--- src/rtl/accum4_ctrl.sv ---
// accum4_ctrl: bit-serial JK-bank accumulator sequencer (optional subtract via ACCUM4_SUB_EN)
module accum4_ctrl #(
    parameter int W = 4
) (
    input  logic         clk_i,
    input  logic         rst_ni,
    input  logic [W-1:0] din_i,
    input  logic         din_valid_i,
    output logic         din_ready_o,
    input  logic         clr_i,
`ifdef ACCUM4_SUB_EN
    input  logic         sub_i,
`endif
    input  logic [W-1:0] q_i,
    output logic [W-1:0] j_o,
    output logic [W-1:0] k_o,
    output logic         busy_o,
    output logic         done_o,
    output logic         ovf_o
);
    typedef enum logic [1:0] {IDLE, ADD, CLR, DONE} state_e;

    state_e       state_q;
    logic [W-1:0] op_q;
    logic         c_q;
    logic [1:0]   i_q;
    logic         ovf_q;
    logic         busy_q;
    logic         done_q;
    logic         sub_q;
    logic         sub_w;
    logic         qi;
    logic         oi;
    logic         toggle;
    logic         cout;

`ifdef ACCUM4_SUB_EN
    assign sub_w = sub_i;
`else
    assign sub_w = 1'b0;
`endif

    assign qi     = q_i[i_q];
    assign oi     = op_q[i_q];
    assign toggle = oi ^ c_q;
    assign cout   = (qi & oi) | (qi & c_q) | (oi & c_q);

    assign din_ready_o = (state_q == IDLE) && !clr_i;
    assign busy_o      = busy_q;
    assign done_o      = done_q;
    assign ovf_o       = ovf_q;

    // J/K commands decoded from registered state: toggle bit i when the sum bit differs, force-zero all in CLR
    always_comb begin
        j_o = '0;
        k_o = '0;
        if (state_q == ADD && toggle) begin
            j_o[i_q] = 1'b1;
            k_o[i_q] = 1'b1;
        end
        if (state_q == CLR) k_o = '1;
    end

    // Sequencer: accept operand or clear, walk four bits LSB first, pulse done for one cycle
    always_ff @(posedge clk_i or negedge rst_ni) begin
        if (!rst_ni) begin
            state_q <= IDLE;
            op_q    <= '0;
            c_q     <= 1'b0;
            i_q     <= 2'd0;
            ovf_q   <= 1'b0;
            busy_q  <= 1'b0;
            done_q  <= 1'b0;
            sub_q   <= 1'b0;
        end else begin
            case (state_q)
                IDLE: begin
                    if (clr_i) begin
                        state_q <= CLR;
                        busy_q  <= 1'b1;
                    end else if (din_valid_i) begin
                        op_q    <= sub_w ? ~din_i : din_i;
                        c_q     <= sub_w;
                        sub_q   <= sub_w;
                        i_q     <= 2'd0;
                        ovf_q   <= 1'b0;
                        state_q <= ADD;
                        busy_q  <= 1'b1;
                    end
                end
                ADD: begin
                    c_q <= cout;
                    if (i_q == 2'd3) begin
                        ovf_q   <= cout ^ sub_q;
                        state_q <= DONE;
                        done_q  <= 1'b1;
                    end else begin
                        i_q <= i_q + 2'd1;
                    end
                end
                CLR: begin
                    ovf_q   <= 1'b0;
                    state_q <= DONE;
                    done_q  <= 1'b1;
                end
                default: begin
                    done_q  <= 1'b0;
                    busy_q  <= 1'b0;
                    state_q <= IDLE;
                end
            endcase
        end
    end
endmodule

--- config.mk ---
export PLATFORM = asap7
export DESIGN_NAME = accum4_ctrl
export DESIGN_NICKNAME = d
export VERILOG_FILES = /design/src/rtl/accum4_ctrl.sv
export SDC_FILE = /design/constraint.sdc
export NUM_CORES = 1
export LEC_CHECK = 0
export BUFFER_PORTS_ARGS = -buffer_cell BUFx2_ASAP7_75t_R
export CAP_MARGIN = 40
export CORE_UTILIZATION = 40
export CORNER = TC
export CTS_CLUSTER_DIAMETER = 15
export DETAILED_ROUTE_END_ITERATION = 16
export PLACE_DENSITY = 0.66
export RECOVER_POWER = 100
export SYNTH_ARGS = -nofsm -noshare
export SYNTH_HDL_FRONTEND = slang
export SYNTH_SLANG_ARGS = --single-unit
--- constraint.sdc ---
# times in ps, capacitances in fF
create_clock -name clk_i -period 262 [get_ports clk_i]
set_input_delay 0 -clock clk_i [delete_from_list [all_inputs] [get_ports clk_i]]
set_output_delay 0 -clock clk_i [all_outputs]
set_load 3 [all_outputs]
--- asap7_excerpts/config.mk ---
# From asap7/config.mk (excerpt)
# A value set with ?= is a default, which the design's own settings replace.
export DONT_USE_CELLS          = *x1p*_ASAP7* *xp*_ASAP7*
export DONT_USE_CELLS          += SDF* ICG*
export PLACE_DENSITY ?= 0.60
export MIN_ROUTING_LAYER       ?= M2
export MIN_CLK_ROUTING_LAYER   ?= M4
export MAX_ROUTING_LAYER       ?= M7
--- asap7_excerpts/tech.lef ---
# From asap7/lef/asap7_tech_1x_201209.lef (excerpt)
LAYER M1
  TYPE ROUTING ;
  DIRECTION VERTICAL ;
  PITCH 0.036 ;
  WIDTH 0.018 ;
END M1
LAYER M2
  TYPE ROUTING ;
  DIRECTION HORIZONTAL ;
  WIDTH 0.018 ;
  PITCH 0.045 0.036 ;
END M2
LAYER M3
  TYPE ROUTING ;
  DIRECTION VERTICAL ;
  PITCH 0.036 ;
  WIDTH 0.018 ;
END M3
LAYER M4
  TYPE ROUTING ;
  DIRECTION HORIZONTAL ;
  PITCH 0.048 ;
  WIDTH 0.024 ;
END M4
LAYER M5
  TYPE ROUTING ;
  DIRECTION VERTICAL ;
  PITCH 0.048 ;
  WIDTH 0.024 ;
END M5
LAYER M6
  TYPE ROUTING ;
  DIRECTION HORIZONTAL ;
  PITCH 0.064 ;
  WIDTH 0.032 ;
END M6
LAYER M7
  TYPE ROUTING ;
  DIRECTION VERTICAL ;
  PITCH 0.064 ;
  WIDTH 0.032 ;
  TYPE ROUTING ;
  DIRECTION VERTICAL ;
END M7
# From asap7/lef/asap7sc7p5t_28_R_1x_220121a.lef (excerpt)
SITE asap7sc7p5t
  CLASS CORE ;
  SIZE 0.054 BY 0.270 ;
END asap7sc7p5t
--- asap7_excerpts/setRC.tcl ---
# From asap7/setRC.tcl (excerpt)
# kohm/um and fF/um, for estimates until the routed wires are extracted.
set_layer_rc -layer M2 -resistance 4.62311E-02 -capacitance 1.84542E-01
set_layer_rc -layer M3 -resistance 3.63251E-02 -capacitance 1.53955E-01
set_layer_rc -layer M4 -resistance 2.03083E-02 -capacitance 1.89434E-01
set_layer_rc -layer M5 -resistance 1.93005E-02 -capacitance 1.71593E-01
set_layer_rc -layer M6 -resistance 1.18619E-02 -capacitance 1.76146E-01
set_layer_rc -layer M7 -resistance 1.25311E-02 -capacitance 1.47030E-01
set_wire_rc -signal -resistance 3.23151E-02 -capacitance 1.73323E-01
set_wire_rc -clock -resistance 5.13971E-02 -capacitance 1.44549E-01
--- asap7_excerpts/cells.lib ---
/* An excerpt, not the whole library; the values are those that the flow read. It holds, for a
   selection of cell families, the type with the most instances after synthesis of the first run. It
   also covers part of the worst setup path after layout of the first run. Delay tables are given
   for some arcs of that path, cut to the rows and columns near its slews and loads. Of an arc's
   conditions, only those that set its delay on the path are kept. Units and nominal conditions, the
   same in each file, are given once. Everything else is left out. */
/* asap7/lib/NLDM/asap7sc7p5t_AO_RVT_TT_nldm_211120.lib.gz */
library (asap7sc7p5t_AO_RVT_TT_nldm_211120) {
  delay_model : table_lookup;
  capacitive_load_unit (1,ff);
  leakage_power_unit : "1pW";
  time_unit : "1ps";
  voltage_unit : "1V";
  nom_temperature : 25;
  nom_voltage : 0.7;
  operating_conditions (PVT_0P7V_25C) {
    process : 1;
    temperature : 25;
    voltage : 0.7;
  }
  lu_table_template (delay_template_7x7_x1) {
    variable_1 : input_net_transition;
    variable_2 : total_output_net_capacitance;
  }
  cell (AO21x1_ASAP7_75t_R) {
    area : 0.08748;
    leakage_power () {
      value : 121.333;
    }
    pin (Y) {
      direction : output;
      function : "(A1 * A2) + (B)";
      timing () {
        related_pin : "A2";
        timing_sense : positive_unate;
        timing_type : combinational;
        cell_fall (delay_template_7x7_x1) {
          index_1 ("10, 20, 40");
          index_2 ("0.72, 1.44, 2.88");
          values ( \
            "20.3209, 23.341, 28.467", \
            "23.3386, 26.3504, 31.5679", \
            "28.2761, 31.4172, 36.8163" \
          );
        }
      }
    }
    pin (A1) {
      direction : input;
      capacitance : 0.556025;
    }
    pin (A2) {
      direction : input;
      capacitance : 0.57002;
    }
    pin (B) {
      direction : input;
      capacitance : 0.570737;
    }
  }
}
/* asap7/lib/NLDM/asap7sc7p5t_INVBUF_RVT_TT_nldm_220122.lib.gz */
library (asap7sc7p5t_INVBUF_RVT_TT_nldm_211120) {
  lu_table_template (delay_template_7x7_x1) {
    variable_1 : input_net_transition;
    variable_2 : total_output_net_capacitance;
  }
  cell (BUFx3_ASAP7_75t_R) {
    area : 0.08748;
    pin (Y) {
      direction : output;
      function : "A";
      timing () {
        related_pin : "A";
        timing_sense : positive_unate;
        timing_type : combinational;
        cell_fall (delay_template_7x7_x1) {
          index_1 ("5, 10, 20");
          index_2 ("2.88, 5.76");
          values ( \
            "18.8667, 22.6254", \
            "20.5664, 24.3236", \
            "24.2364, 27.9728" \
          );
        }
      }
    }
    pin (A) {
      direction : input;
      capacitance : 0.62959;
    }
  }
  cell (INVx1_ASAP7_75t_R) {
    area : 0.04374;
    leakage_power () {
      value : 51.1588;
    }
    pin (Y) {
      direction : output;
      function : "!A";
    }
    pin (A) {
      direction : input;
      capacitance : 0.619928;
    }
  }
}
/* asap7/lib/NLDM/asap7sc7p5t_OA_RVT_TT_nldm_211120.lib.gz */
library (asap7sc7p5t_OA_RVT_TT_nldm_211120) {
  lu_table_template (delay_template_7x7_x1) {
    variable_1 : input_net_transition;
    variable_2 : total_output_net_capacitance;
  }
  cell (OAI21x1_ASAP7_75t_R) {
    area : 0.11664;
    pin (Y) {
      direction : output;
      function : "(!A1 * !A2) + (!B)";
      timing () {
        related_pin : "B";
        timing_sense : negative_unate;
        timing_type : combinational;
        when : "(!A1 * A2)";
        cell_rise (delay_template_7x7_x1) {
          index_1 ("5, 10, 20");
          index_2 ("0.72, 1.44");
          values ( \
            "5.88369, 7.38164", \
            "7.60253, 9.22537", \
            "10.0604, 12.2765" \
          );
        }
      }
    }
    pin (A1) {
      direction : input;
      capacitance : 1.1124;
    }
    pin (A2) {
      direction : input;
      capacitance : 0.952497;
    }
    pin (B) {
      direction : input;
      capacitance : 1.25069;
    }
  }
}
/* asap7/lib/NLDM/asap7sc7p5t_SEQ_RVT_TT_nldm_220123.lib */
library (asap7sc7p5t_SEQ_RVT_TT_nldm_220123) {
  lu_table_template (delay_template_7x7) {
    variable_1 : input_net_transition;
    variable_2 : total_output_net_capacitance;
  }
  cell (DFFASRHQNx1_ASAP7_75t_R) {
    area : 0.37908;
    leakage_power () {
      value : 288.555;
    }
    pin (QN) {
      direction : output;
      function : "IQN";
      timing () {
        related_pin : "CLK";
        timing_sense : non_unate;
        timing_type : rising_edge;
        cell_fall (delay_template_7x7) {
          index_1 ("20, 40");
          index_2 ("2.88, 5.76");
          values ( \
            "72.3062, 85.7377", \
            "77.9739, 91.4094" \
          );
        }
      }
    }
    pin (CLK) {
      direction : input;
      capacitance : 0.462899;
    }
    pin (D) {
      direction : input;
      capacitance : 0.561679;
    }
    pin (RESETN) {
      direction : input;
      capacitance : 0.73979;
    }
    pin (SETN) {
      direction : input;
      capacitance : 1.07945;
    }
    ff (IQN,IQNN) {
      clear : "!SETN";
      clocked_on : "CLK";
      next_state : "!D";
      preset : "!RESETN";
    }
  }
}
/* asap7/lib/NLDM/asap7sc7p5t_SIMPLE_RVT_TT_nldm_211120.lib.gz */
library (asap7sc7p5t_SIMPLE_RVT_TT_nldm_211120) {
  lu_table_template (delay_template_7x7_x1) {
    variable_1 : input_net_transition;
    variable_2 : total_output_net_capacitance;
  }
  cell (OR2x2_ASAP7_75t_R) {
    area : 0.08748;
    pin (Y) {
      direction : output;
      function : "(A) + (B)";
      timing () {
        related_pin : "A";
        timing_sense : positive_unate;
        timing_type : combinational;
        cell_fall (delay_template_7x7_x1) {
          index_1 ("40, 80, 160");
          index_2 ("1.44, 2.88");
          values ( \
            "31.9169, 35.3714", \
            "38.7276, 42.3863", \
            "48.0485, 51.9842" \
          );
        }
      }
    }
    pin (A) {
      direction : input;
      capacitance : 0.506717;
    }
    pin (B) {
      direction : input;
      capacitance : 0.520764;
    }
  }
  cell (XNOR2x2_ASAP7_75t_R) {
    area : 0.16038;
    pin (Y) {
      direction : output;
      function : "(A * B) + (!A * !B)";
      timing () {
        related_pin : "A";
        timing_sense : negative_unate;
        timing_type : combinational;
        when : "!B";
        cell_fall (delay_template_7x7_x1) {
          index_1 ("5, 10, 20");
          index_2 ("1.44, 2.88");
          values ( \
            "33.7579, 37.3899", \
            "35.4331, 39.0641", \
            "38.5392, 42.1549" \
          );
        }
      }
    }
    pin (A) {
      direction : input;
      capacitance : 0.972655;
    }
    pin (B) {
      direction : input;
      capacitance : 0.940348;
    }
  }
}
Use of the excerpt's cells after synthesis of the first run

Instances and area:

| library cell     | number | area (um2) |
|---|---|---|
| AO21x1           | 16     | 1.400 |
| DFFASRHQNx1      | 12     | 4.549 |
| INVx1            | 10     | 0.437 |
| OR2x2            | 3      | 0.262 |
| XNOR2x2          | 1      | 0.160 |
| OAI21x1          | 1      | 0.117 |
| BUFx3            | 1      | 0.087 |
| other types (17) | 43     | 4.243 |
| all cells        | 87     | 11.256 |

Worst setup path after layout of the first run, arc by arc

With extracted wires. A load is pins plus wire; the timer also models wire resistance, so a delay can differ from the table's value at that load.

Path type: reg2out
Clock arrival at the launching flip-flop: 40.2 ps

Arc by arc:

| library cell | pins      | edges        | wire delay to the input (ps) | input transition (ps) | load (fF) | arc delay (ps) |
|---|---|---|---|---|---|---|
| DFFASRHQNx1  | CLK to QN | rise to fall | 0.0                          | 21.8                  | 4.15      | 78.6 |
| OR2x2        | A to Y    | fall to fall | 0.2                          | 48.1                  | 2.01      | 34.6 |
| OAI21x1      | B to Y    | fall to rise | 0.2                          | 14.1                  | 1.27      | 10.0 |
| AO21x2       | A1 to Y   | rise to rise | 0.1                          | 25.7                  | 1.92      | 25.9 |
| XNOR2x2      | A to Y    | rise to fall | 0.2                          | 14.3                  | 2.29      | 38.8 |
| AO21x1       | A2 to Y   | fall to fall | 0.2                          | 15.5                  | 0.74      | 22.1 |
| BUFx3        | A to Y    | fall to fall | 0.1                          | 10.0                  | 3.21      | 20.9 |

Arrival time: 272.3 ps
Data required time: 262.0 ps
Slack: -10.3 ps

==> report_table.html, run 1 <==
<table>
<tr><th>Metric</th><th>Value</th></tr>
<tr><th colspan="2">Floorplanning</th></tr>
<tr><td>Vertical extent of the die</td><td>around 7.3 µm</td></tr>
<tr><td>Core Rows</td><td>19</td></tr>
<tr><td>Area of the die</td><td>53.3 µm²</td></tr>
<tr><td>Std-Cell Core Area</td><td>26.9 µm²</td></tr>
<tr><td>Effective utilization at floorplan</td><td>around two fifths</td></tr>
<tr><td>Chip width</td><td>7.30 µm</td></tr>
<tr><td>Number of I/O pins</td><td>24</td></tr>
<tr><th colspan="2">Drt</th></tr>
<tr><td>Aggregate routed wire length</td><td>about 220 µm</td></tr>
<tr><td>Routed wl M3</td><td>115 µm</td></tr>
<tr><td>Detailed-router iteration count before antenna repair</td><td>3</td></tr>
<tr><td>WL/cell</td><td>1.23 µm</td></tr>
<tr><td>Top routing layer in use</td><td>M5</td></tr>
<tr><td>Routed M2 length</td><td>78 µm</td></tr>
<tr><td>Antenna Nets Post-Route</td><td>0</td></tr>
<tr><td>Per-cell via count in the routed design</td><td>around 5.1</td></tr>
<tr><td>Routed wire length on M4</td><td>18 µm</td></tr>
<tr><td>Number of remaining DRC errors</td><td>0</td></tr>
<tr><td>First DRT Iteration DRCs</td><td>12</td></tr>
<tr><td>Via count</td><td>926</td></tr>
<tr><th colspan="2">Cells and area</th></tr>
<tr><td>Share of post-route cells with drive strength above 1</td><td>50.0%</td></tr>
<tr><td>Cell area after layout</td><td>16.4 µm²</td></tr>
<tr><td>Final antenna diode count</td><td>0</td></tr>
<tr><td>Synth-to-Final Area Change</td><td>45.9%</td></tr>
<tr><td>Net count of the finished layout</td><td>156</td></tr>
<tr><th colspan="2">Setup path</th></tr>
<tr><td>Critical path type</td><td>reg -&gt; out</td></tr>
<tr><td>Setup crit start kind</td><td>flip-flop</td></tr>
<tr><td>Data required time at the worst endpoint</td><td>262 ps</td></tr>
<tr><td>Crit-path max FO</td><td>5</td></tr>
<tr><td>Kind of end point of the critical path</td><td>output pin</td></tr>
<tr><td>Data arrival, critical path</td><td>272 ps</td></tr>
<tr><th colspan="2">Clocking</th></tr>
<tr><td>Clock-pin slew on the worst setup and hold paths</td><td>22 ps</td></tr>
<tr><td>Clock sink count</td><td>12</td></tr>
<tr><td>H-tree depth</td><td>1</td></tr>
<tr><td>Clock buffer count from CTS</td><td>3</td></tr>
<tr><td>Maximum root-to-sink buffer count</td><td>2</td></tr>
<tr><td>CTS tree</td><td>built</td></tr>
<tr><td>Clock root buffer</td><td>BUFx2_ASAP7_75t_R</td></tr>
<tr><td>Clock latency at the later pin of the worst-skew pair</td><td>40 ps</td></tr>
<tr><th colspan="2">Pwr</th></tr>
<tr><td>Final Power</td><td>between 400 and 500 µW</td></tr>
<tr><td>Power density of the placed cells</td><td>27600 mW/mm²</td></tr>
<tr><td>Internal power consumption</td><td>270 µW</td></tr>
<tr><td>Switching fraction of total power</td><td>40.6%</td></tr>
<tr><td>Peak supply drop</td><td>13.1 mV</td></tr>
<tr><td>Part of the total power dissipated in the clock network</td><td>6.4%</td></tr>
<tr><td>Switching power</td><td>184 µW</td></tr>
<tr><td>Static power due to leakage</td><td>12.4 nW</td></tr>
<tr><td>Portion of total power attributed to sequential cells</td><td>26.5%</td></tr>
<tr><td>Fraction of power consumed by combinational cells</td><td>67.1%</td></tr>
<tr><th colspan="2">Place</th></tr>
<tr><td>Hpwl dp</td><td>171 µm</td></tr>
<tr><td>Number of buffer cells added on primary ports</td><td>23</td></tr>
<tr><td>Global placement routability congestion</td><td>0.470</td></tr>
<tr><td>Cell area after placement</td><td>14.5 µm²</td></tr>
<tr><td>Post-Place Worst Slack</td><td>roughly 19 ps</td></tr>
<tr><th colspan="2">Run status</th></tr>
<tr><td>Failing checks</td><td>setup timing</td></tr>
<tr><td>Outcome</td><td>complete, but fails checks</td></tr>
<tr><th colspan="2">STA</th></tr>
<tr><td>Count of final max-slew check failures</td><td>0</td></tr>
<tr><td>Number of endpoints with negative hold slack in the final report</td><td>0</td></tr>
<tr><td>Time the worst path needs with I/O delays and setup</td><td>272 ps</td></tr>
<tr><td>Final setup viols</td><td>6</td></tr>
<tr><td>Min setup slack post-route</td><td>-10.3 ps</td></tr>
<tr><td>Transition at the pin with the smallest max-transition slack</td><td>58.7 ps</td></tr>
<tr><td>RSZ-0062 raised after global routing</td><td>true</td></tr>
<tr><td>TNS Setup</td><td>-51.4 ps</td></tr>
<tr><td>Worst Clk Skew</td><td>2.26 ps</td></tr>
<tr><td>Period utilization</td><td>104%</td></tr>
<tr><td>Maximum clock frequency</td><td>3.67 GHz</td></tr>
<tr><td>Max_slew headroom</td><td>between 80% and 90%</td></tr>
<tr><th colspan="2">Synth</th></tr>
<tr><td>Netlist Area Pre-Place</td><td>~11 µm²</td></tr>
<tr><td>Post-synthesis cell type with the largest combined area</td><td>DFFASRHQNx1_ASAP7_75t_R</td></tr>
<tr><td>Post-Synthesis Mean Instance Area</td><td>0.129 µm²</td></tr>
<tr><td>Count of cell types in the netlist</td><td>24</td></tr>
<tr><td>Total number of yosys warnings</td><td>1</td></tr>
<tr><td>Share of the synthesized area in the top cell type</td><td>40.4%</td></tr>
<tr><td>Synthesized flop and latch total</td><td>12</td></tr>
<tr><td>Post-synthesis sequential area ratio</td><td>40.4%</td></tr>
<tr><td>Number of instances in the synthesized netlist</td><td>87</td></tr>
<tr><td>Top post-synthesis cells by area</td><td>DFFASRHQNx1_ASAP7_75t_R (40%), AO21x1_ASAP7_75t_R (12%), NOR2x1_ASAP7_75t_R (5.4%)</td></tr>
<tr><th colspan="2">Global route</th></tr>
<tr><td>Vias in the first global route</td><td>930</td></tr>
<tr><td>First-pass GRT wire length</td><td>371 µm</td></tr>
<tr><td>Grt total ovfl</td><td>0</td></tr>
<tr><td>Aggregate global-route resource usage</td><td>5.59%</td></tr>
<tr><td>Pin count of the biggest net entering global routing</td><td>13</td></tr>
<tr><th colspan="2">Min path</th></tr>
<tr><td>Hold Crit Class</td><td>in -&gt; async</td></tr>
<tr><th colspan="2">Job</th></tr>
<tr><td>Number of max-cap violations</td><td>0</td></tr>
</table>
cells in the final DEF, fill, tap and decap left out, types with 2 or more instances in the layout:
| cell | instances |
|---|---|
| AND2x2_ASAP7_75t_R | 4 |
| AND3x1_ASAP7_75t_R | 3 |
| AND4x1_ASAP7_75t_R | 2 |
| AO21x1_ASAP7_75t_R | 16 |
| AOI21x1_ASAP7_75t_R | 2 |
| BUFx2_ASAP7_75t_R | 33 |
| BUFx3_ASAP7_75t_R | 10 |
| BUFx6f_ASAP7_75t_R | 4 |
| DFFASRHQNx1_ASAP7_75t_R | 12 |
| INVx1_ASAP7_75t_R | 10 |
| INVx2_ASAP7_75t_R | 2 |
| NAND2x1_ASAP7_75t_R | 5 |
| NOR2x1_ASAP7_75t_R | 6 |
| OA211x2_ASAP7_75t_R | 4 |
| OA21x2_ASAP7_75t_R | 6 |
| OR2x2_ASAP7_75t_R | 3 |
| TIEHIx1_ASAP7_75t_R | 12 |
worst max-delay path, cell delays in order (launching register included):
cell and delay (ps):
DFFASRHQNx1_ASAP7_75t_R 79, OR2x2_ASAP7_75t_R 35, OAI21x1_ASAP7_75t_R 10, AO21x2_ASAP7_75t_R 26, XNOR2x2_ASAP7_75t_R 39, AO21x1_ASAP7_75t_R 22
BUFx3_ASAP7_75t_R 21
power by group through the flow:
stage / clock network, mW / registers, mW / logic (mW)
after floorplan: 0 / 0.116 / 0.226
after global placement: 0 / 0.126 / 0.263
after detailed placement: 0 / 0.126 / 0.264
after CTS: 0.0298 / 0.121 / 0.300
after global routing: 0.0310 / 0.123 / 0.318
final: 0.0290 / 0.120 / 0.304
metrics by stage:
stage | cells | utilization, % | hold slack [ps]
after floorplan | 98 | - | -21.2
after global placement | 160 | 54.0 | 5.84
after detailed placement | 160 | 54.0 | 6.33
after CTS | 179 | 60.6 | 2.70
after global routing | 180 | 61.1 | 2.32
final | 180 | 61.1 | 3.51
repair_timing:
| item | CTS | global route |
|---|---|---|
| setup buffers | 3 | 1 |
| endpoints found under the setup margin | 8 | 9 |
| hold endpoints to repair | 18 | 0 |
| cloned | 0 | 0 |
| hold buffers | 13 | 0 |
| pin swaps | 8 | 2 |
| resized for setup | 10 | 3 |
metal layers:
| metal | track usage [%] | up-vias |
|---|---|---|
| M1 | - | 388 |
| M2 | 10.1 | 479 |
| M3 | 12.3 | 44 |
| M4 | 2.27 | 15 |
| M5 | 2.49 | 0 |
| M6 | 0 | 0 |
| M7 | 0 | - |
worst paths after layout:
kind                                          from                     end  slack [ps]  cells past startpoint
min in group clk_i                           clr_i  state_q[1]$_DFFE_PN0P_           4                      3
worst max register to register  i_q[1]$_DFFE_PN0P_         c_q$_DFFE_PN0P_           7                      7
worst max-delay path            i_q[1]$_DFFE_PN0P_                  k_o[1]         -10                      6
worst min register to register  busy_o$_DFFE_PN0P_      busy_o$_DFFE_PN0P_          74                      2
max in group asynchronous                   rst_ni       ovf_o$_DFFE_PN0P_         240                      4
worst min-delay path                        rst_ni      busy_o$_DFFE_PN0P_           4                      4
state kept, by name, summed over array words and instances, names as in the netlist:
register  flops
op_q          4
i_q           2
state_q       2
busy_o        1
c_q           1
done_o        1
ovf_o         1
area by class of cell:
class	count	area (µm²)
tap	38	1.11
multi-input combinational	59	5.82
sequential	12	4.55
inverter	12	0.554
clock buffer	3	0.219
tie	12	0.525
fill	149	10.5
timing repair buffer	44	3.65
Yosys cell counts:
master,instances
OR2x2_ASAP7_75t_R,3
AOI21x1_ASAP7_75t_R,2
NOR2x1_ASAP7_75t_R,7
OAI21x1_ASAP7_75t_R,1
BUFx3_ASAP7_75t_R,1
INVx2_ASAP7_75t_R,2
MAJx2_ASAP7_75t_R,1
AO21x2_ASAP7_75t_R,1
AND3x1_ASAP7_75t_R,3
XNOR2x2_ASAP7_75t_R,1
AOI211x1_ASAP7_75t_R,1
DFFASRHQNx1_ASAP7_75t_R,12
BUFx6f_ASAP7_75t_R,1
BUFx4f_ASAP7_75t_R,1
OR3x1_ASAP7_75t_R,1
AO21x1_ASAP7_75t_R,16
OA211x2_ASAP7_75t_R,4
AND4x1_ASAP7_75t_R,2
OA21x2_ASAP7_75t_R,6
INVx1_ASAP7_75t_R,10
NAND2x1_ASAP7_75t_R,5
TIEHIx1_ASAP7_75t_R,1
AND2x4_ASAP7_75t_R,1
AND2x2_ASAP7_75t_R,4
logic make-up (layout without fill, tap and decap cells):
kind of cell,Yosys count,after routing,synth area share (%)
xor gates and xnor gates,1,1,1.42
adders and majority gates,1,1,1.17
DFF,12,12,40.4
other,1,12,0.389
and+or+nand+nor,26,26,21.0
buffers and inverters,15,59,8.03
AOI/OAI and AO/OA,31,31,27.6
No activity file was read; power rests on OpenSTA's default activity.
==> run 2, diff against run 1 <==
Settings changed: CORE_UTILIZATION 40 to 52, PLACE_DENSITY 0.66 to 0.81.
==> report_table.html, run 2 (synthesis results as in run 1) <==
<table>
<tr><th>Metric</th><th>Value</th></tr>
<tr><th colspan="2">Run status</th></tr>
<tr><td>Outcome</td><td>complete, but fails checks</td></tr>
<tr><td>Failing checks</td><td>setup timing</td></tr>
<tr><th colspan="2">Clocking</th></tr>
<tr><td>Maximum root-to-sink buffer count</td><td>2</td></tr>
<tr><td>H-tree depth</td><td>1</td></tr>
<tr><td>Clock buffer count from CTS</td><td>3</td></tr>
<tr><td>CTS tree</td><td>built</td></tr>
<tr><td>Clock root buffer</td><td>BUFx2_ASAP7_75t_R</td></tr>
<tr><td>Clock sink count</td><td>12</td></tr>
<tr><td>Clock latency at the later pin of the worst-skew pair</td><td>approximately 40 ps</td></tr>
<tr><td>Clock-pin slew on the worst setup and hold paths</td><td>21 ps</td></tr>
<tr><th colspan="2">STA</th></tr>
<tr><td>Period utilization</td><td>104%</td></tr>
<tr><td>Time the worst path needs with I/O delays and setup</td><td>around 270 ps</td></tr>
<tr><td>Count of final max-slew check failures</td><td>0</td></tr>
<tr><td>Worst Clk Skew</td><td>between 2 and 2.5 ps</td></tr>
<tr><td>RSZ-0062 raised after global routing</td><td>true</td></tr>
<tr><td>TNS Setup</td><td>-50.8 ps</td></tr>
<tr><td>Final setup viols</td><td>7</td></tr>
<tr><td>Min setup slack post-route</td><td>-10.3 ps</td></tr>
<tr><td>Max_slew headroom</td><td>between 80% and 90%</td></tr>
<tr><td>Number of endpoints with negative hold slack in the final report</td><td>0</td></tr>
<tr><td>Transition at the pin with the smallest max-transition slack</td><td>~58 ps</td></tr>
<tr><td>Maximum clock frequency</td><td>around 3.7 GHz</td></tr>
<tr><th colspan="2">Global route</th></tr>
<tr><td>Vias in the first global route</td><td>950</td></tr>
<tr><td>Global Route M4 Usage</td><td>2.43%</td></tr>
<tr><td>Grt peak-use layer</td><td>M3</td></tr>
<tr><td>Pin count of the biggest net entering global routing</td><td>13</td></tr>
<tr><td>Aggregate global-route resource usage</td><td>between 7 and 8%</td></tr>
<tr><td>GR M3 Demand/Resource</td><td>14.7%</td></tr>
<tr><td>GR Layer Usage M2</td><td>14.2%</td></tr>
<tr><td>Grt total ovfl</td><td>0</td></tr>
<tr><td>First-pass GRT wire length</td><td>roughly 390 µm</td></tr>
<tr><th colspan="2">Place</th></tr>
<tr><td>Post-Place Worst Slack</td><td>19.3 ps</td></tr>
<tr><td>Hpwl dp</td><td>173 µm</td></tr>
<tr><td>Number of buffer cells added on primary ports</td><td>23</td></tr>
<tr><td>Global placement routability congestion</td><td>0.478</td></tr>
<tr><th colspan="2">Setup path</th></tr>
<tr><td>Critical path type</td><td>reg -&gt; out</td></tr>
<tr><td>Setup crit start kind</td><td>flip-flop</td></tr>
<tr><td>Kind of end point of the critical path</td><td>output pin</td></tr>
<tr><td>Crit-path max FO</td><td>5</td></tr>
<tr><td>Data arrival, critical path</td><td>between 200 and 300 ps</td></tr>
<tr><td>Data required time at the worst endpoint</td><td>262 ps</td></tr>
<tr><th colspan="2">Drt</th></tr>
<tr><td>Aggregate routed wire length</td><td>234 µm</td></tr>
<tr><td>WL/cell</td><td>1.34 µm</td></tr>
<tr><td>Via count</td><td>993</td></tr>
<tr><td>Number of remaining DRC errors</td><td>0</td></tr>
<tr><td>Per-cell via count in the routed design</td><td>roughly 5.7</td></tr>
<tr><td>First DRT Iteration DRCs</td><td>17</td></tr>
<tr><td>Detailed-router iteration count before antenna repair</td><td>2</td></tr>
<tr><td>Antenna Nets Post-Route</td><td>0</td></tr>
<tr><th colspan="2">Cells and area</th></tr>
<tr><td>Max reg flops</td><td>4</td></tr>
<tr><td>Leading cell type in the layout, fill and taps excluded</td><td>BUFx2_ASAP7_75t_R</td></tr>
<tr><td>Largest register by flop count</td><td>op_q</td></tr>
<tr><td>Leading cell types in the layout, fill and taps excluded</td><td>BUFx2_ASAP7_75t_R (34), AO21x1_ASAP7_75t_R (16), DFFASRHQNx1_ASAP7_75t_R (12), TIEHIx1_ASAP7_75t_R (12), INVx1_ASAP7_75t_R (10)</td></tr>
<tr><td>Share of post-route cells with drive strength above 1</td><td>49.3%</td></tr>
<tr><td>Registers with the most flip-flops</td><td>op_q (4), i_q (2), state_q (2)</td></tr>
<tr><td>Fill cell count</td><td>98</td></tr>
<tr><td>Final antenna diode count</td><td>0</td></tr>
<tr><td>Net count of the finished layout</td><td>156</td></tr>
<tr><td>Synth-to-Final Area Change</td><td>43.1%</td></tr>
<tr><th colspan="2">Floorplanning</th></tr>
<tr><td>Effective utilization at floorplan</td><td>56.8%</td></tr>
<tr><td>Number of I/O pins</td><td>24</td></tr>
<tr><td>Area of the die</td><td>44.2 µm²</td></tr>
<tr><td>Vertical extent of the die</td><td>6.65 µm</td></tr>
<tr><td>Chip width</td><td>6.65 µm</td></tr>
<tr><td>Std-Cell Core Area</td><td>19.8 µm²</td></tr>
<tr><td>Core Rows</td><td>16</td></tr>
<tr><th colspan="2">Pwr</th></tr>
<tr><td>Static power due to leakage</td><td>between 10 and 15 nW</td></tr>
<tr><td>Peak supply drop</td><td>~13 mV</td></tr>
<tr><td>Power density of the placed cells</td><td>28000 mW/mm²</td></tr>
<tr><th colspan="2">Min path</th></tr>
<tr><td>Hold Crit Class</td><td>in -&gt; async</td></tr>
<tr><th colspan="2">Job</th></tr>
<tr><td>Number of max-cap violations</td><td>0</td></tr>
</table>
run 2: cell types whose count changed in the layout (fill, tap and decap cells not counted):
cell / delta
AND2x2_ASAP7_75t_R: +1
AND2x4_ASAP7_75t_R: -1
BUFx2_ASAP7_75t_R: +1
NOR2x1_ASAP7_75t_R: +1
NOR2x2_ASAP7_75t_R: -1
BUFx3_ASAP7_75t_R: -1
run 2: area by class of cell:
type,count,area (µm²),share of cell area (%)
Clock buffer,3,0.219,1.36
Inverter,12,0.554,3.44
Multi-Input combinational cell,59,5.70,35.4
Sequential cell,12,4.55,28.2
Tap cell,32,0.933,5.79
Tie cell,12,0.525,3.26
Timing Repair Buffer,44,3.63,22.5
run 2: report_power, final:
part / internal [mW] / leakage, nW / switching (mW)
Sequential: 0.0945 / 2.08 / 0.0260
Clock: 0.0118 / 0.205 / 0.0165
Combinational: 0.161 / 9.87 / 0.141
run 2: worst paths after layout:
check / from / endpoint / slack (ps) / depth (start not counted)
setup reg to reg: i_q[1]$_DFFE_PN0P_ / c_q$_DFFE_PN0P_ / -1 / 7
setup / recovery: i_q[1]$_DFFE_PN0P_ / k_o[3] / -10 / 6
hold / removal: rst_ni / op_q[0]$_DFFE_PN0P_ / 4 / 4
hold reg to reg: busy_o$_DFFE_PN0P_ / busy_o$_DFFE_PN0P_ / 72 / 2
min in group clk_i: clr_i / state_q[1]$_DFFE_PN0P_ / 5 / 3
max in group asynchronous: rst_ni / ovf_o$_DFFE_PN0P_ / 240 / 4
run 2: worst max-delay path, stage by stage (launching register included):
cell and delay [ps]:
DFFASRHQNx1_ASAP7_75t_R 78, OR2x2_ASAP7_75t_R 35, OAI21x1_ASAP7_75t_R 11, AO21x2_ASAP7_75t_R 26, XNOR2x2_ASAP7_75t_R 39, AO21x1_ASAP7_75t_R 23, BUFx3_ASAP7_75t_R 21
run 2: per-layer routing:
| metal | share of wire [%] | vias to the layer above | wire, µm |
|---|---|---|---|
| M7 | 0 | - | 0 |
| M6 | 0 | 0 | 0 |
| M5 | 5.1 | 0 | 12 |
| M4 | 9.4 | 18 | 22 |
| M3 | 50 | 65 | 117 |
| M2 | 35 | 522 | 81 |
| M1 | - | 388 | - |
run 2: timing repair:
action | 4_1_cts | 5_1_grt
endpoints found under the hold margin | 18 | 0
gates resized for setup | 10 | 2
hold buffers | 13 | 0
pin swaps | 8 | 2
endpoints found under the setup margin | 7 | 8
setup buffers | 4 | 0
run 2: stage by stage:
step / cells / power, mW / hold slack (ps) / utilization [%] / area (µm²)
CTS: 174 / 0.453 / 2.69 / 81.6 / 16.2
finish: 174 / 0.451 / 4.01 / 81.3 / 16.1
global route: 174 / 0.466 / 4.64 / 81.3 / 16.1
detailed placement: 154 / 0.390 / 5.58 / 72.4 / 14.3
floorplan: 98 / 0.342 / -21.2 / - / 11.7
global placement: 154 / 0.386 / 5.31 / 72.4 / 14.3
==> run 3, diff against run 2 <==
Settings changed: CELL_PAD_IN_SITES_DETAIL_PLACEMENT from default to 1, CELL_PAD_IN_SITES_GLOBAL_PLACEMENT from default to 2, CORE_UTILIZATION 52 to 32, PLACE_DENSITY 0.81 to 0.79.
==> report_table.html, run 3 (synthesis results as in run 1) <==
<table>
<tr><th>Metric</th><th>Value</th></tr>
<tr><th colspan="2">Floorplanning</th></tr>
<tr><td>Effective utilization at floorplan</td><td>33.7%</td></tr>
<tr><td>Area of the die</td><td>62.9 µm²</td></tr>
<tr><td>Std-Cell Core Area</td><td>33.4 µm²</td></tr>
<tr><td>Number of I/O pins</td><td>24</td></tr>
<tr><td>Core Rows</td><td>21</td></tr>
<tr><td>Chip width</td><td>7.93 µm</td></tr>
<tr><td>Vertical extent of the die</td><td>between 7 and 8 µm</td></tr>
<tr><th colspan="2">Job</th></tr>
<tr><td>Number of max-cap violations</td><td>0</td></tr>
<tr><th colspan="2">Setup path</th></tr>
<tr><td>FF-to-FF setup slack</td><td>about 7.4 ps</td></tr>
<tr><td>Data required time at the worst endpoint</td><td>between 200 and 300 ps</td></tr>
<tr><td>Crit-path max FO</td><td>5</td></tr>
<tr><td>Kind of end point of the critical path</td><td>output pin</td></tr>
<tr><td>Data arrival, critical path</td><td>274 ps</td></tr>
<tr><td>Slowest stage delay, CP</td><td>~79 ps</td></tr>
<tr><td>Number of cells on the worst reg-to-reg path</td><td>7</td></tr>
<tr><td>Startpoint of the most critical register-to-register path</td><td>i_q[1]$_DFFE_PN0P_</td></tr>
<tr><td>Worst-path cell chain</td><td>OR2x2, OAI21x1, AO21x2, XNOR2x2, AO21x1, BUFx3</td></tr>
<tr><td>Setup crit start kind</td><td>flip-flop</td></tr>
<tr><td>Critical path type</td><td>reg -&gt; out</td></tr>
<tr><td>Library cell contributing the largest single delay on the critical path</td><td>DFFASRHQNx1_ASAP7_75t_R</td></tr>
<tr><td>Terminus of the critical flop-to-flop path</td><td>c_q$_DFFE_PN0P_</td></tr>
<tr><th colspan="2">Clocking</th></tr>
<tr><td>Clock latency at the later pin of the worst-skew pair</td><td>41 ps</td></tr>
<tr><td>Clock sink count</td><td>12</td></tr>
<tr><td>Clock-pin slew on the worst setup and hold paths</td><td>22 ps</td></tr>
<tr><td>Clock buffer count from CTS</td><td>3</td></tr>
<tr><td>Maximum root-to-sink buffer count</td><td>2</td></tr>
<tr><td>Clock root buffer</td><td>BUFx2_ASAP7_75t_R</td></tr>
<tr><td>CTS tree</td><td>built</td></tr>
<tr><td>H-tree depth</td><td>1</td></tr>
<tr><th colspan="2">Place</th></tr>
<tr><td>Number of buffer cells added on primary ports</td><td>23</td></tr>
<tr><td>Placed cells</td><td>164</td></tr>
<tr><td>Hpwl dp</td><td>186 µm</td></tr>
<tr><td>Global placement routability congestion</td><td>0.464</td></tr>
<tr><th colspan="2">STA</th></tr>
<tr><td>Worst Clk Skew</td><td>approximately 3.1 ps</td></tr>
<tr><td>Count of final max-slew check failures</td><td>0</td></tr>
<tr><td>Min setup slack post-route</td><td>-12.2 ps</td></tr>
<tr><td>Maximum clock frequency</td><td>3.65 GHz</td></tr>
<tr><td>Max_slew headroom</td><td>about four fifths</td></tr>
<tr><td>RSZ-0062 raised after global routing</td><td>true</td></tr>
<tr><td>Time the worst path needs with I/O delays and setup</td><td>roughly 270 ps</td></tr>
<tr><td>Period utilization</td><td>105%</td></tr>
<tr><td>Transition at the pin with the smallest max-transition slack</td><td>61.6 ps</td></tr>
<tr><td>Number of endpoints with negative hold slack in the final report</td><td>0</td></tr>
<tr><td>Final setup viols</td><td>6</td></tr>
<tr><th colspan="2">Drt</th></tr>
<tr><td>Detailed-router iteration count before antenna repair</td><td>2</td></tr>
<tr><td>Antenna Nets Post-Route</td><td>0</td></tr>
<tr><td>Per-cell via count in the routed design</td><td>5.13</td></tr>
<tr><td>WL/cell</td><td>around 1.4 µm</td></tr>
<tr><td>Aggregate routed wire length</td><td>around 250 µm</td></tr>
<tr><td>First DRT Iteration DRCs</td><td>37</td></tr>
<tr><td>Via count</td><td>939</td></tr>
<tr><td>Number of remaining DRC errors</td><td>0</td></tr>
<tr><th colspan="2">Pwr</th></tr>
<tr><td>Final Power</td><td>455 µW</td></tr>
<tr><td>Peak supply drop</td><td>approximately 13 mV</td></tr>
<tr><td>Static power due to leakage</td><td>12.2 nW</td></tr>
<tr><td>Power density of the placed cells</td><td>27700 mW/mm²</td></tr>
<tr><th colspan="2">Run status</th></tr>
<tr><td>Outcome</td><td>complete, but fails checks</td></tr>
<tr><td>Failing checks</td><td>setup timing</td></tr>
<tr><th colspan="2">Min path</th></tr>
<tr><td>Hold Crit Class</td><td>in -&gt; async</td></tr>
<tr><th colspan="2">Cells and area</th></tr>
<tr><td>Registers with the most flip-flops</td><td>op_q (4), i_q (2), state_q (2)</td></tr>
<tr><td>Final antenna diode count</td><td>0</td></tr>
<tr><td>Largest register by flop count</td><td>op_q</td></tr>
<tr><td>Synth-to-Final Area Change</td><td>46.0%</td></tr>
<tr><td>Number of non-filler instances in the completed layout</td><td>about 180</td></tr>
<tr><td>Leading cell types in the layout, fill and taps excluded</td><td>BUFx2_ASAP7_75t_R (32), AO21x1_ASAP7_75t_R (16), DFFASRHQNx1_ASAP7_75t_R (12), TIEHIx1_ASAP7_75t_R (12), INVx1_ASAP7_75t_R (10)</td></tr>
<tr><td>Leading cell type in the layout, fill and taps excluded</td><td>BUFx2_ASAP7_75t_R</td></tr>
<tr><td>Share of post-route cells with drive strength above 1</td><td>49.6%</td></tr>
<tr><td>Net count of the finished layout</td><td>around 160</td></tr>
<tr><td>Max reg flops</td><td>4</td></tr>
<tr><th colspan="2">Global route</th></tr>
<tr><td>Pin count of the biggest net entering global routing</td><td>13</td></tr>
<tr><td>Aggregate global-route resource usage</td><td>5.50%</td></tr>
<tr><td>Grt total ovfl</td><td>0</td></tr>
<tr><td>First-pass GRT wire length</td><td>around 420 µm</td></tr>
<tr><td>Vias in the first global route</td><td>986</td></tr>
</table>
-- run 3: cell count changes in the layout (fill, tap and decap cells not counted) --
cell,change
BUFx2_ASAP7_75t_R,-2
BUFx4f_ASAP7_75t_R,+1
NOR2x1_ASAP7_75t_R,-1
NOR2x2_ASAP7_75t_R,+1
-- run 3: repair_timing --
| action | 4_1_cts | 5_1_grt |
|---|---|---|
| cloned | 0 | 0 |
| endpoints found under the setup margin | 8 | 10 |
| gates resized for setup | 10 | 4 |
| setup buffers | 3 | 0 |
| pin swaps | 9 | 3 |
| hold buffers | 13 | 0 |
| endpoints found under the hold margin | 18 | 0 |
-- run 3: worst max-delay path by stage --
stage | startpoint | cells after the start | slack, ps | to
after global placement | i_q[1]$_DFFE_PN0P_ | 6 | 17 | c_q$_DFFE_PN0P_
after global routing | i_q[1]$_DFFE_PN0P_ | 6 | -19 | k_o[3]
after floorplan | i_q[1]$_DFFE_PN0P_ | 5 | 33 | c_q$_DFFE_PN0P_
final | i_q[1]$_DFFE_PN0P_ | 6 | -12 | k_o[3]
after detailed placement | i_q[1]$_DFFE_PN0P_ | 6 | 12 | c_q$_DFFE_PN0P_
after CTS | i_q[1]$_DFFE_PN0P_ | 6 | -12 | k_o[1]
-- run 3: final cells by class --
class / instances / area, µm²
timing repair buffer: 43 / 3.60
multi-input combinational: 59 / 5.76
tap: 42 / 1.22
fill: 269 / 16.9
inverter: 12 / 0.554
tie: 12 / 0.525
clock buffer: 3 / 0.219
sequential: 12 / 4.55
-- run 3: per-stage QoR --
stage	setup WS, ps	setup TNS (ps)	area (µm²)	hold slack [ps]	utilization [%]
after CTS	-12.4	-63.1	16.4	2.30	49.1
after global routing	-18.9	-106	16.4	1.17	49.2
after floorplan	33.0	0	11.7	-21.2	-
after global placement	16.5	0	14.6	6.29	43.9
final	-12.2	-60.1	16.4	3.18	49.2
after detailed placement	12.4	0	14.6	6.27	43.9
-- run 3: worst max-delay path: cells and delay by family, from the launching register on --
family | cells | cell delay [ps]
AO/OA/AOI/OAI | 3 | 59
buffers and inverters | 1 | 21
XOR/XNOR | 1 | 39
flip-flops | 1 | 79
AND/OR/NAND/NOR | 1 | 35
-- run 3: power by group --
part           leakage [nW]  internal [mW]  switching, mW  total [mW]
Combinational          9.91          0.162          0.143       0.305
Sequential             2.08         0.0945         0.0268       0.121
Clock                 0.205         0.0118         0.0172      0.0291
Total                  12.2          0.268          0.187       0.455
-- run 3: layer usage --
metal  up-vias  wire, µm  track usage (%)  part of all wire [%]
M5           0        11             2.29                   4.4
M2         502        92             10.4                    37
M4          14        22             2.75                   8.8
M6           0         0                0                     0
M3          37       122             11.5                    49
M1         386         -                -                     -
M7           -         0                0                     0
